--- config.mk ---
export PLATFORM = asap7
export DESIGN_NAME = sensor_debounce_filter
export DESIGN_NICKNAME = d
export VERILOG_FILES = /design/src/rtl/sensor_debounce_filter.sv
export SDC_FILE = /design/constraint.sdc
export NUM_CORES = 1
export LEC_CHECK = 0
export BUFFER_PORTS_ARGS = -buffer_cell BUFx2_ASAP7_75t_R
export CORE_AREA = 1 1 9.1 9.3
export CORNER = TC
export CTS_CLUSTER_DIAMETER = 25
export DETAILED_ROUTE_END_ITERATION = 10
export DIE_AREA = 0 0 10.1 10.3
export MAX_ROUTING_LAYER = M5
export PLACE_DENSITY = 0.44
export RECOVER_POWER = 100
export SETUP_SLACK_MARGIN = 40.0
export SYNTH_ARGS = -nofsm -noshare
export SYNTH_HDL_FRONTEND = slang
export SYNTH_SLANG_ARGS = --single-unit
--- constraint.sdc ---
# times in ps, capacitances in fF
create_clock -name clk -period 230 [get_ports clk]
set_input_delay 23 -clock clk [delete_from_list [all_inputs] [get_ports clk]]
set_output_delay 23 -clock clk [all_outputs]
set_load 3 [all_outputs]
--- src/rtl/sensor_debounce_filter.sv ---
// Three-channel debounce filter for distance sensors: 2-flop synchronizer,
// then a per-channel run-length counter with an IDLE/ACTIVE state machine.
module sensor_debounce_filter #(
  parameter int unsigned ON_CNT  = 4,
  parameter int unsigned OFF_CNT = 8
) (
  input  logic       clk,
  input  logic       rst_n,
  input  logic       ena,
  input  logic [2:0] sensor_raw,
  output logic [2:0] sensor_clean,
  output logic [2:0] change_pulse,
  output logic       any_active
);

  typedef enum logic {
    IDLE   = 1'b0,
    ACTIVE = 1'b1
  } state_e;

  localparam logic [3:0] ON_LAST  = 4'(ON_CNT - 1);
  localparam logic [3:0] OFF_LAST = 4'(OFF_CNT - 1);

  logic [2:0] sync1_q;
  logic [2:0] sync2_q;

  // The synchronizer also freezes while disabled so a resume starts from
  // exactly the samples that were in flight.
  always_ff @(posedge clk) begin
    if (!rst_n) begin
      sync1_q <= 3'b000;
      sync2_q <= 3'b000;
    end else if (ena) begin
      sync1_q <= sensor_raw;
      sync2_q <= sync1_q;
    end
  end

  generate
    for (genvar gi = 0; gi < 3; gi++) begin : g_chan
      state_e     state_q;
      state_e     state_d;
      logic [3:0] cnt_q;
      logic [3:0] cnt_d;
      logic       pulse_q;
      logic       clean;

      // State register; the pulse is cleared on reset so an aborted
      // ACTIVE state never produces a strobe.
      always_ff @(posedge clk) begin
        if (!rst_n) begin
          state_q <= IDLE;
          cnt_q   <= 4'd0;
          pulse_q <= 1'b0;
        end else begin
          if (ena) begin
            state_q <= state_d;
            cnt_q   <= cnt_d;
          end
          pulse_q <= ena && (state_d != state_q);
        end
      end

      // Next state: count consecutive samples opposite to the current level.
      always_comb begin
        state_d = state_q;
        cnt_d   = cnt_q;
        unique case (state_q)
          IDLE: begin
            if (sync2_q[gi]) begin
              if (cnt_q == ON_LAST) begin
                state_d = ACTIVE;
                cnt_d   = 4'd0;
              end else begin
                cnt_d = cnt_q + 4'd1;
              end
            end else begin
              cnt_d = 4'd0;
            end
          end
          ACTIVE: begin
            if (!sync2_q[gi]) begin
              if (cnt_q == OFF_LAST) begin
                state_d = IDLE;
                cnt_d   = 4'd0;
              end else begin
                cnt_d = cnt_q + 4'd1;
              end
            end else begin
              cnt_d = 4'd0;
            end
          end
          default: begin
            state_d = IDLE;
            cnt_d   = 4'd0;
          end
        endcase
      end

      always_comb begin
        clean = (state_q == ACTIVE);
      end

      assign sensor_clean[gi] = clean;
      assign change_pulse[gi] = pulse_q;
    end
  endgenerate

  assign any_active = |sensor_clean;

endmodule

==> impl.org, run 1 <==
** Logic synthesis
- Main combinational cell family by area after synthesis :: compound AO/OA/AOI/OAI gates
- Post-synthesis average cell area :: 0.121 um^2
- Cell count after synthesis :: 155
- After synthesis, the cell types taking the most area are DFFHQNx1_ASAP7_75t_R, OA211x2_ASAP7_75t_R, AO21x1_ASAP7_75t_R.
- Of the total synthesized cell area, the portion taken by full adders, half adders and majority gates is 0%.
- The commonest cells after synthesis are DFFHQNx1_ASAP7_75t_R, INVx1_ASAP7_75t_R, AO21x1_ASAP7_75t_R, AND3x1_ASAP7_75t_R, OA211x2_ASAP7_75t_R.
- Sequential share of the synthesized area :: 37.3%
- For this run, the number of Yosys warnings is 1.
- Fraction of the mapped netlist area in compound gates :: 24.6%
- Flop and latch count out of synthesis :: 24
- Cell type with the largest total area after synthesis :: DFFHQNx1_ASAP7_75t_R
- Parity-gate share of the synthesized area counting xor and xnor cells :: approximately 2.6%
- Post-Synthesis Cell Area :: 18.8 um^2
- Counting flops with an async set or reset pin after synthesis yields a share of 0%.
- Number of different library cells in the post-synthesis netlist :: 25
- Ys flop type :: DFFHQNx1_ASAP7_75t_R
- Simple-gate share of the synthesized area :: 23.1%
- Yosys top cell area share :: 37.3%
- Net Count, Synth :: 161

** Timing
- Least-Margin Pin Slew :: approximately 93 ps
- Final period utilization :: 93.8%
- For this run, the top clock speed supported by timing is between 4000 and 5000 MHz.
- The worst pin sits at a relative slew slack of slightly above 70%.
- Setup violations remaining at the end of the flow were counted as 0.
- The final-report max-slew violation count is 0.
- Clock skew after layout :: around 4.8 ps
- Setup repair after global routing could not meet its margin everywhere.
- Total count of hold-check failures in the final report :: 0
- TNS Setup :: 0 ps
- Post-layout minimum cycle time :: around 220 ps

** Clocking
- The clock drives 24 sinks.
- Inserted Clock Buffers :: 3
- Clock tree from TritonCTS :: built
- In this run the number of H-tree levels came out at 1.
- Clock-pin slew was measured on the worst setup and hold paths at between 40 and 50 ps.
- Latest clock arrival within the worst-skew pair :: 51 ps
- Deepest clock path buffer count :: 2
- Clock tree synthesis selected as its root buffer the cell BUFx2_ASAP7_75t_R.

** Drt
- Initial DRC count :: 20
- After detailed routing, the average wire length per cell comes to 1.41 um.
- Detailed-router iteration count before antenna repair :: 3
- Total number of vias :: 1372
- After detailed routing, the number of remaining DRC violations is 0.
- Average via count per standard cell :: between 5 and 6
- Number of nets with antenna violations after detailed routing :: 0
- After detailed routing, the total wire length is between 300 and 400 um.

** Min path
- The worst hold path belongs to the class input port to flop.
- Along the worst hold path, the cell count comes to 3.

** Critical path
- For the worst setup path, the data required time is 207 ps.
- CP endpoint kind :: primary output
- For the worst flop-to-flop path, the logic depth is 5.
- Type of origin of the critical path :: flop
- Critical path peak fanout :: 4
- The critical path in this run is classified as flop to primary output.
- Data arrival time at the worst-slack endpoint :: 193 ps

** Outcome
- Status :: complete, no violations

** Die
- Width of the chip :: 10.1 um
- The floorplan has 30 rows.
- Initial core utilization :: slightly below 30%
- The core region is 65.2 um^2.
- During I/O placement, the number of pins put on the boundary was 13.
- The die covers 104 um^2.
- Measured along the y axis, the die boundary spans 10.3 um.

** Final layout
- Sequential cell area :: 7.00 um^2
- In the final design database the tool counted 186 nets.
- Area used by multi-input combinational logic :: roughly 9.4 um^2
- The filler cells instantiated in the layout total 330.
- In the final layout, the share of cells above drive strength 1 is 39.7%.
- From synthesis to final layout, the design area changed by 20.0%.
- 0 antenna diodes ended up in the layout.
- Post-route cell area :: 22.5 um^2

** Power and ir drop
- For this design the static power due to leakage is 0.0215 uW.
- Pwr Density :: about 10000 nW/um^2
- Worst vdd ir :: ~0.0024 V
- After layout, the design draws a total of 229 uW.

** Global route
- Global-route wire length before repair :: 564 um
- GR Util All Layers :: 5.38%
- Summed over all layers, the global routing overflow is 0.
- The via count of the first global-routing pass came to 1345.
- Pin count of the biggest net entering global routing :: 29

** Placement
- Detailed placement finished with a half-perimeter wire length of 224 um.
- Buffers placed on the I/O ports in this run total 12.
- After detailed placement, the total cell area comes to 20.9 um^2.
- At the end of routability-driven placement, the weighted congestion stood at 0.526.

** Job
- Max-cap violations in this run came to 0.
[repair_timing]
action | CTS | global route
hold buffers | 3 | 0
endpoints found under the setup margin | 7 | 7
setup buffers | 13 | 1
pin swaps | 1 | 0
gates resized for setup | 7 | 2
endpoints found under the hold margin | 3 | 0
[registers in the layout, summed over array words and instances (netlist names)]
name / flops
sync1_q: 3
g_chan.pulse_q: 3
sync2_q: 3
g_chan.clean: 3
g_chan.cnt_q: 12
[through the flow]
stage          cells  utilization, %  worst slack (ps)  hold slack [ps]
3_5_place_dp     218            32.0              31.1             58.7
4_1_cts          238            34.9              12.3             7.15
5_1_grt          239            34.6              4.40             10.1
3_3_place_gp     218            32.0              34.4             58.4
6_report         239            34.6              14.2             9.48
2_1_floorplan    155               -              40.4             42.1
[power by group]
part | leakage, uW | total [uW] | internal [uW] | switching [uW]
combinational | 0.0159 | 36.7 | 18.8 | 17.9
sequential | 0.00531 | 131 | 127 | 3.90
clock | 0.000341 | 61.2 | 21.5 | 39.8
[final timing paths]
| check | from | to | slack, ps |
|---|---|---|---|
| setup / recovery | g_chan[2].clean | any_active | 14 |
| hold / removal | ena | g_chan[2].cnt_q[2] | 9 |
| setup reg to reg | g_chan[1].clean | g_chan[1].cnt_q[1] | 32 |
| hold reg to reg | sync1_q[0] | sync2_q[0] | 81 |
[final cells by class]
cell class | instances | area share (%)
well taps | 60 | 7.76
multi-input cells | 92 | 41.9
flip-flops and latches | 24 | 31.0
clock buffers | 4 | 1.49
repair buffers | 35 | 12.9
inverters | 24 | 4.92
[cell usage in the layout, fill, tap and decap left out, drive strengths merged, types with 5 or more instances in the layout]
master / synthesis / layout
OA21: 8 / 8
INV: 24 / 24
NOR2: 8 / 8
AND3: 11 / 11
AO21: 14 / 14
DFFHQN: 24 / 24
AND4: 7 / 7
AND2: 5 / 5
OA211: 11 / 11
BUF: 15 / 39
NAND2: 9 / 9
[cell families (layout without fill, tap and decap cells)]
logic type	after synthesis	count (layout)
buf+inv	39	63
simple gates	46	46
compound gates	43	43
flops	24	24
xor+xnor	3	3
[layer usage]
metal	up-vias	GRT usage (%)	wire length, um
M6	0	-	0
M7	-	-	0
M5	0	1.51	10
M1	577	-	-
M3	39	8.07	164
M2	745	9.31	146
M4	11	1.23	15
[worst max-delay path: stages (launching register included)]
cell and delay (ps):
DFFHQNx1_ASAP7_75t_R 61, BUFx2_ASAP7_75t_R 26, AND3x1_ASAP7_75t_R 26, INVx1_ASAP7_75t_R 8, BUFx3_ASAP7_75t_R 20
Power figures use the tool's default switching activity.
==> inputs of run 2 (changes only) <==
==> constraint.sdc (replaced) <==
# times in ps, capacitances in fF
create_clock -name clk -period 210 [get_ports clk]
set_input_delay 21 -clock clk [delete_from_list [all_inputs] [get_ports clk]]
set_output_delay 21 -clock clk [all_outputs]
set_load 3 [all_outputs]
==> impl.org, run 2 (synthesis results as in run 1) <==
** Placement
- Gpl congestion :: approximately 0.57
- I/O Buffers :: 12
- The HPWL after detailed placement is about 240 um.
- Area post-placement :: 21.1 um^2

** Clocking
- TritonCTS created 3 clock buffers.
- TritonCTS built the clock tree.
- Cell at the root of the clock tree :: BUFx2_ASAP7_75t_R
- Deepest clock path buffer count :: 2
- CTS built an H-tree with a depth of 1.
- Total clock sinks :: 24
- Clock slew seen by the registers of the worst setup and hold paths :: 43 ps
- Latest clock arrival within the worst-skew pair :: between 40 and 50 ps

** Drt
- Final routed wire length divided by cell count :: 1.44 um
- Detailed routing inserted a total of 1392 vias.
- Initial DRC count :: 19
- Post-detailed-routing wire length :: 346 um
- Count of unresolved DRC violations after routing :: 0
- Dividing the detail-routed via count by the number of cells gives 5.78.
- Detailed-router iteration count before antenna repair :: 4
- In this run the remaining antenna-violating nets after routing total 0.

** Timing
- Final-report max-slew violation count :: 0
- The tightest hold path in the finished design has a slack of 10.6 ps.
- Setup violations remaining at the end of the flow were counted as 2.
- In the post-route analysis, the smallest setup slack over all paths is -5.70 ps.
- In the finished design, the share of the clock period the worst path needs comes to 103%.
- Post-layout minimum cycle time :: ~220 ps
- Clock skew on the completed layout was measured at 3.95 ps.
- In this run the tightest slew margin relative to its limit is a little over two thirds.
- Setup repair after global routing missed its margin :: yes
- The final hold violation count is 0.
- For the pin with the worst max-slew slack, the measured transition is approximately 97 ps.
- Maximum operating frequency :: 4640 MHz

** Die
- The die is 10.1 um wide.
- Placement Rows :: 30
- The floorplan step defined a core boundary enclosing 65.2 um^2.
- The die is between 10 and 15 um tall.
- In this run the count of I/O pins placed on the die edge is 13.
- Initial core utilization :: 28.8%
- Die Area :: 104 um^2

** Power and ir drop
- Per report_power, the clock group accounts for 26.2% of the total.
- Internal power contribution :: 186 uW
- Pwr Density :: 10800 nW/um^2
- In this run, flip-flops and latches consume 56.5% of the power.
- Worst vdd ir :: approximately 0.0035 V
- Net switching is 26.9% of the power.
- Leakage :: 0.0240 uW
- Switching power :: 68.4 uW
- Combinational share of power :: 17.4%

** Critical path
- Most repeated library cell on the critical path :: BUFx3_ASAP7_75t_R
- CP endpoint kind :: primary output
- The critical path is of the flop to primary output type.
- The worst register-to-register path begins at g_chan[1].clean.
- Cell breakdown of the critical path :: BUFx3 -> AND3x1 -> INVx1 -> BUFx3
- Cell with the largest stage delay on the worst path :: DFFHQNx1_ASAP7_75t_R
- Origin of the worst setup path :: g_chan[1].clean
- Slowest cell delay on critical path :: 65 ps
- Type of origin of the critical path :: flop
- In this run the worst path has a maximum fanout of 2.
- Data arrives at the worst endpoint at about 200 ps.
- Measured in cells, the most critical reg-to-reg path has a length of 6.
- Endpoint required time on the critical path :: roughly 190 ps

** Final layout
- Number of inserted diodes :: 0
- Synthesis-to-layout area growth :: 24.9%
- Number of flip-flops in the largest register :: 12
- Top reg by flops :: g_chan.cnt_q
- After filler insertion, the fill cell instance count of the layout stands at 319.
- Leaving out fill and tap cells, the most frequent cell in the layout is DFFHQNx1_ASAP7_75t_R.
- Nets@finish :: 188
- Commonest cells after routing, fill and taps aside :: DFFHQNx1_ASAP7_75t_R, INVx1_ASAP7_75t_R, BUFx2_ASAP7_75t_R, BUFx3_ASAP7_75t_R, AO21x1_ASAP7_75t_R
- Cells with a size suffix above 1 make up 42.5% of the layout.
- Post-route cell area :: roughly 23 um^2

** Global route
- Across every metal layer, demand over resource in global routing totals ~5.3%.
- Total global routing overflow :: 0
- Entering global routing, the biggest net connects 29 pins.
- The via count of the first global-routing pass is ~1300.
- The first global-routing pass estimated about 560 um of wire.

** Min path
- The path class of the tightest hold or removal check is input port to flop.
- In this run the most critical hold path is launched from ena.
- Hold-critical path depth :: 3

** Outcome
- The flow ran to the end, but the final reports show violations.
- Violations in the final reports :: negative setup slack

** Job
- Max_cap viols :: 0
run 2: cell count changes in the layout (fill, tap and decap cells not counted), sizes merged:
cell  change
BUF       +2
run 2: power groups by stage:
stage                     Clock, uW  Combinational [uW]  Sequential [uW]
after floorplan                   0                31.7              150
after global placement            0                36.9              150
after detailed placement          0                37.0              150
after CTS                      68.6                43.4              144
after global routing           72.1                46.1              144
final                          66.6                44.2              144
run 2: final timing paths:
check                                          end  slack [ps]
worst max register to register  g_chan[1].cnt_q[1]          -5
worst min-delay path            g_chan[2].cnt_q[2]          11
worst min register to register          sync2_q[1]          79
worst max-delay path                    any_active          -6
run 2: routing by layer:
| layer | routed length [um] | share of wire (%) | GRT usage (%) | up-vias |
|---|---|---|---|---|
| M2 | 152 | 44 | 9.39 | 755 |
| M6 | 0 | 0 | - | 0 |
| M4 | 17 | 4.9 | 1.15 | 8 |
| M7 | 0 | 0 | - | - |
| M5 | 6 | 1.7 | 1.23 | 0 |
| M1 | - | - | - | 581 |
| M3 | 169 | 49 | 8.10 | 48 |
run 2: per-stage QoR:
| step | cells | worst slack (ps) | total power (uW) | util, % | TNS (ps) |
|---|---|---|---|---|---|
| after floorplan | 155 | 25.5 | 182 | - | 0 |
| after global placement | 221 | 24.3 | 187 | 32.4 | 0 |
| after detailed placement | 221 | 21.6 | 187 | 32.4 | 0 |
| after CTS | 239 | -4.73 | 256 | 35.6 | -4.73 |
| after global routing | 241 | -13.6 | 262 | 36.0 | -29.0 |
| final | 241 | -5.70 | 254 | 36.0 | -10.6 |
run 2: final cells by class:
class                   count  area [um^2]  share of cell area, %
flip-flops and latches     24         7.00                   29.8
multi-input cells          92         9.62                   41.0
clock buffers               4        0.335                   1.43
well taps                  60         1.75                   7.46
repair buffers             37         3.57                   15.2
inverters                  24         1.18                   5.03
run 2: worst max-delay path, delay by kind of cell (launching register included):
kind | cells | cell delay [ps]
buffers and inverters | 3 | 54
DFF | 1 | 65
and+or+nand+nor | 1 | 25
run 2: timing repair:
item | 4_1_cts | 5_1_grt
setup buffers | 11 | 2
pin swaps | 7 | 1
gates resized for setup | 18 | 3
endpoints found under the hold margin | 3 | 0
setup endpoints to repair | 19 | 22
cloned | 0 | 0
hold buffers | 3 | 0
==> inputs of run 3 (changes only) <==
--- a/config.mk
+++ b/config.mk
@@ -5,16 +5,18 @@
 export SDC_FILE = /design/constraint.sdc
 export NUM_CORES = 1
 export LEC_CHECK = 0
+export ABC_AREA = 1
 export BUFFER_PORTS_ARGS = -buffer_cell BUFx2_ASAP7_75t_R
-export CORE_AREA = 1 1 9.1 9.3
+export CORE_AREA = 1 1 9.5 9.7
 export CORNER = TC
 export CTS_CLUSTER_DIAMETER = 25
 export DETAILED_ROUTE_END_ITERATION = 10
-export DIE_AREA = 0 0 10.1 10.3
+export DIE_AREA = 0 0 10.5 10.7
 export MAX_ROUTING_LAYER = M5
 export PLACE_DENSITY = 0.44
 export RECOVER_POWER = 100
 export SETUP_SLACK_MARGIN = 40.0
+export SKIP_CTS_REPAIR_TIMING = 1
 export SYNTH_ARGS = -nofsm -noshare
 export SYNTH_HDL_FRONTEND = slang
 export SYNTH_SLANG_ARGS = --single-unit
==> impl.org, run 3 <==
** Outcome
- Status :: complete, no violations

** Clocking
- Count of H-tree levels built during CTS :: 1
- Inserted Clock Buffers :: 3
- Latest clock arrival within the worst-skew pair :: 51 ps
- Deepest clock path buffer count :: 2
- TritonCTS built the clock tree.
- Clock tree synthesis found a total of 24 sinks.
- After clock tree synthesis, the clock-pin slew on the worst setup and hold paths is 44 ps.
- Cell at the root of the clock tree :: BUFx2_ASAP7_75t_R

** Critical path
- Counting cells, the worst reg-to-reg path comes to 5.
- Data on the critical path arrives at its endpoint at 184 ps.
- Slowest cell delay on critical path :: 65 ps
- Along the worst path, the maximum fanout reaches 4.
- In this run the critical register-to-register path is captured at g_chan[1].cnt_q[3].
- Cell with the largest stage delay on the worst path :: DFFHQNx1_ASAP7_75t_R
- The worst setup path is captured at a primary output.
- STA puts the critical path data required time at 189 ps.
- STA classifies the critical path startpoint as a flop.
- Cell breakdown of the critical path :: INVx2 -> OR3x1 -> BUFx3
- Source of the worst register-to-register timing path :: g_chan[1].clean
- The critical path starts at g_chan[1].clean.
- The worst register-to-register path has a setup slack of 22 ps.
- Critical path start-end classification :: flop to primary output

** Timing
- Measured against its own limit, the worst slew margin works out to 53.1%.
- Clock skew after layout :: 4.32 ps
- Least-Margin Pin Slew :: 150 ps
- Setup repair after global routing could not meet its margin everywhere.
- Final period utilization :: 97.7%
- Derived from the worst setup path, the maximum achievable clock frequency is 4870 MHz.
- Worst Setup Slack, final :: 4.75 ps
- The final hold violation count is 0.
- Setup violations remaining at the end of the flow were counted as 0.
- The final-report max-slew violation count is 0.
- Post-layout minimum cycle time :: 205 ps

** Logic synthesis
- Proportion of synthesized flip-flops having asynchronous set or reset :: 0%
- For this run, the number of Yosys warnings is 1.
- In the synthesized netlist the dominant register cell turns out to be DFFHQNx1_ASAP7_75t_R.
- Cell count after synthesis :: 163
- Most used standard cell by instance count after synthesis :: DFFHQNx1_ASAP7_75t_R
- The number of nets in the synthesized netlist is 169.
- Number of different library cells in the post-synthesis netlist :: 27
- In this run the biggest area consumer among cell types represents between 30% and 40% of the synthesized area.
- Commonest cells in the netlist :: DFFHQNx1_ASAP7_75t_R, NAND2x1_ASAP7_75t_R, AOI21x1_ASAP7_75t_R, INVx1_ASAP7_75t_R
- Synth top area cells :: DFFHQNx1_ASAP7_75t_R, AOI21x1_ASAP7_75t_R, NAND2x1_ASAP7_75t_R
- In this run, synthesis produced a sequential element count of 24.
- Post-synthesis average cell area :: 0.127 um^2
- Sequential cells were found to cover between 30% and 40% of the synthesized design area.
- Post-Synthesis Cell Area :: a little over 20 um^2
- Cell type with the largest total area after synthesis :: DFFHQNx1_ASAP7_75t_R

** Drt
- The first detailed-routing pass ran for 2 iterations.
- In the routed design, unresolved DRC markers number 0.
- In this run the remaining antenna-violating nets after routing total 0.
- Detailed routing inserted a total of 1342 vias.
- After detailed routing, the total wire length is 357 um.
- Average via count per standard cell :: around 5.3
- Final routed wire length divided by cell count :: between 1 and 1.5 um
- Initial DRC count :: 33

** Power and ir drop
- In this run the static leakage power is 0.0229 uW.
- Worst vdd ir :: between 0.002 and 0.0025 V
- Power spread over the standard cell area amounts to 9670 nW/um^2.

** Final layout
- The register with the most flip-flops in the layout has 12 of them.
- Final Non-Filler Cells :: 253
- Number of inserted diodes :: 0
- Top reg by flops :: g_chan.cnt_q
- Nets@finish :: 198
- The area growth from synthesis to layout is 19.1%.
- Commonest cells after routing, fill and taps aside :: DFFHQNx1_ASAP7_75t_R, BUFx2_ASAP7_75t_R, NAND2x1_ASAP7_75t_R, INVx1_ASAP7_75t_R
- Commonest non-fill, non-tap cell in the layout :: DFFHQNx1_ASAP7_75t_R
- Core Util, Final :: 35.0%
- In the final layout, the share of cells above drive strength 1 is approximately 40%.

** Global route
- The first global-routing pass estimated ~590 um of wire.
- For this run the aggregate overflow at the end of global routing stands at 0.
- Via count of the first global-routing pass :: 1226
- Entering global routing, the biggest net connects 18 pins.
- In the global route stage, overall resource usage came out at under 10%.

** Placement
- Prior to clock tree synthesis, the placed netlist has a worst setup slack of 31.4 ps.
- I/O Buffers :: 12
- The HPWL after detailed placement is about 270 um.
- Total placed cells including tap cells :: 230
- Gpl congestion :: 0.543

** Die
- The die covers 112 um^2.
- In this run the core area contains 31 standard-cell rows.
- In this run the count of I/O pins placed on the die edge is 13.
- Core region area :: 70.5 um^2
- The die is 10.5 um wide.
- The floorplan step set the die height to around 11 um.
- Once the floorplan was initialized, standard cells occupied 29.4% of the core.

** Min path
- Hold-critical path depth :: 2
- Worst min path class :: input port to flop
- Endpoint, Worst Hold :: sync1_q[0]
- Hold path startpoint :: rst_n

** Job
- Max_cap viols :: 0
-- run 3: changes by cell type in the layout (fill, tap and decap cells not counted), sizes merged, moves of 4 or more --
cell,previous run,this run
NAND2,9,25
AOI21,3,15
AND4,7,0
OA211,11,3
NOR2,8,13
OAI21,1,9
NAND3,0,4
AO21,14,6
-- run 3: layout make-up --
type / count / area (um^2)
sequential: 24 / 7.01
multi-input combinational: 106 / 11.6
clock buffer: 4 / 0.335
fill: 353 / 45.9
timing repair buffer: 34 / 2.77
tap: 62 / 1.81
inverter: 23 / 1.11
-- run 3: worst max-delay path: cells and delay by family (launching register included) --
kind,cells,cell delay [ps]
buffers and inverters,2,38
DFF,1,65
and+or+nand+nor,1,31
-- run 3: report_power, final --
group,internal [uW],switching (uW),total [uW]
registers,138,4.35,143
clock network,23.5,43.2,66.7
logic,13.1,16.0,29.1
-- run 3: how the worst max path moves through the flow --
stage,slack (ps),end,depth (start not counted)
2_1_floorplan,39,g_chan[1].cnt_q[2],6
3_3_place_gp,32,g_chan[0].cnt_q[2],6
3_5_place_dp,31,g_chan[0].cnt_q[2],6
4_1_cts,-21,any_active,3
5_1_grt,-3,any_active,3
6_report,5,any_active,3
-- run 3: per-stage QoR --
| stage | TNS (ps) | hold slack, ps | instance area (um^2) | power, uW |
|---|---|---|---|---|
| after floorplan | 0 | 40.1 | 20.7 | 171 |
| final | 0 | 9.35 | 24.7 | 238 |
| after CTS | -21.2 | -7.36 | 23.1 | 238 |
| after detailed placement | 0 | 56.8 | 22.8 | 175 |
| after global routing | -3.05 | 6.29 | 24.7 | 246 |
| after global placement | 0 | 56.7 | 22.8 | 175 |
-- run 3: logic make-up (layout without fill, tap and decap cells) --
logic type | Yosys count | after routing | share of synthesized area [%]
compound gates | 45 | 45 | 24.5
xor+xnor | 3 | 3 | 2.54
buf+inv | 33 | 61 | 9.93
flops | 24 | 24 | 33.8
simple gates | 58 | 58 | 29.2
-- run 3: metal layers --
layer | routed length, um | track usage, % | up-vias
M6 | 0 | - | 0
M7 | 0 | - | -
M5 | 7 | 1.22 | 0
M1 | - | - | 573
M2 | 167 | 9.97 | 724
M4 | 19 | 1.33 | 7
M3 | 163 | 7.69 | 38
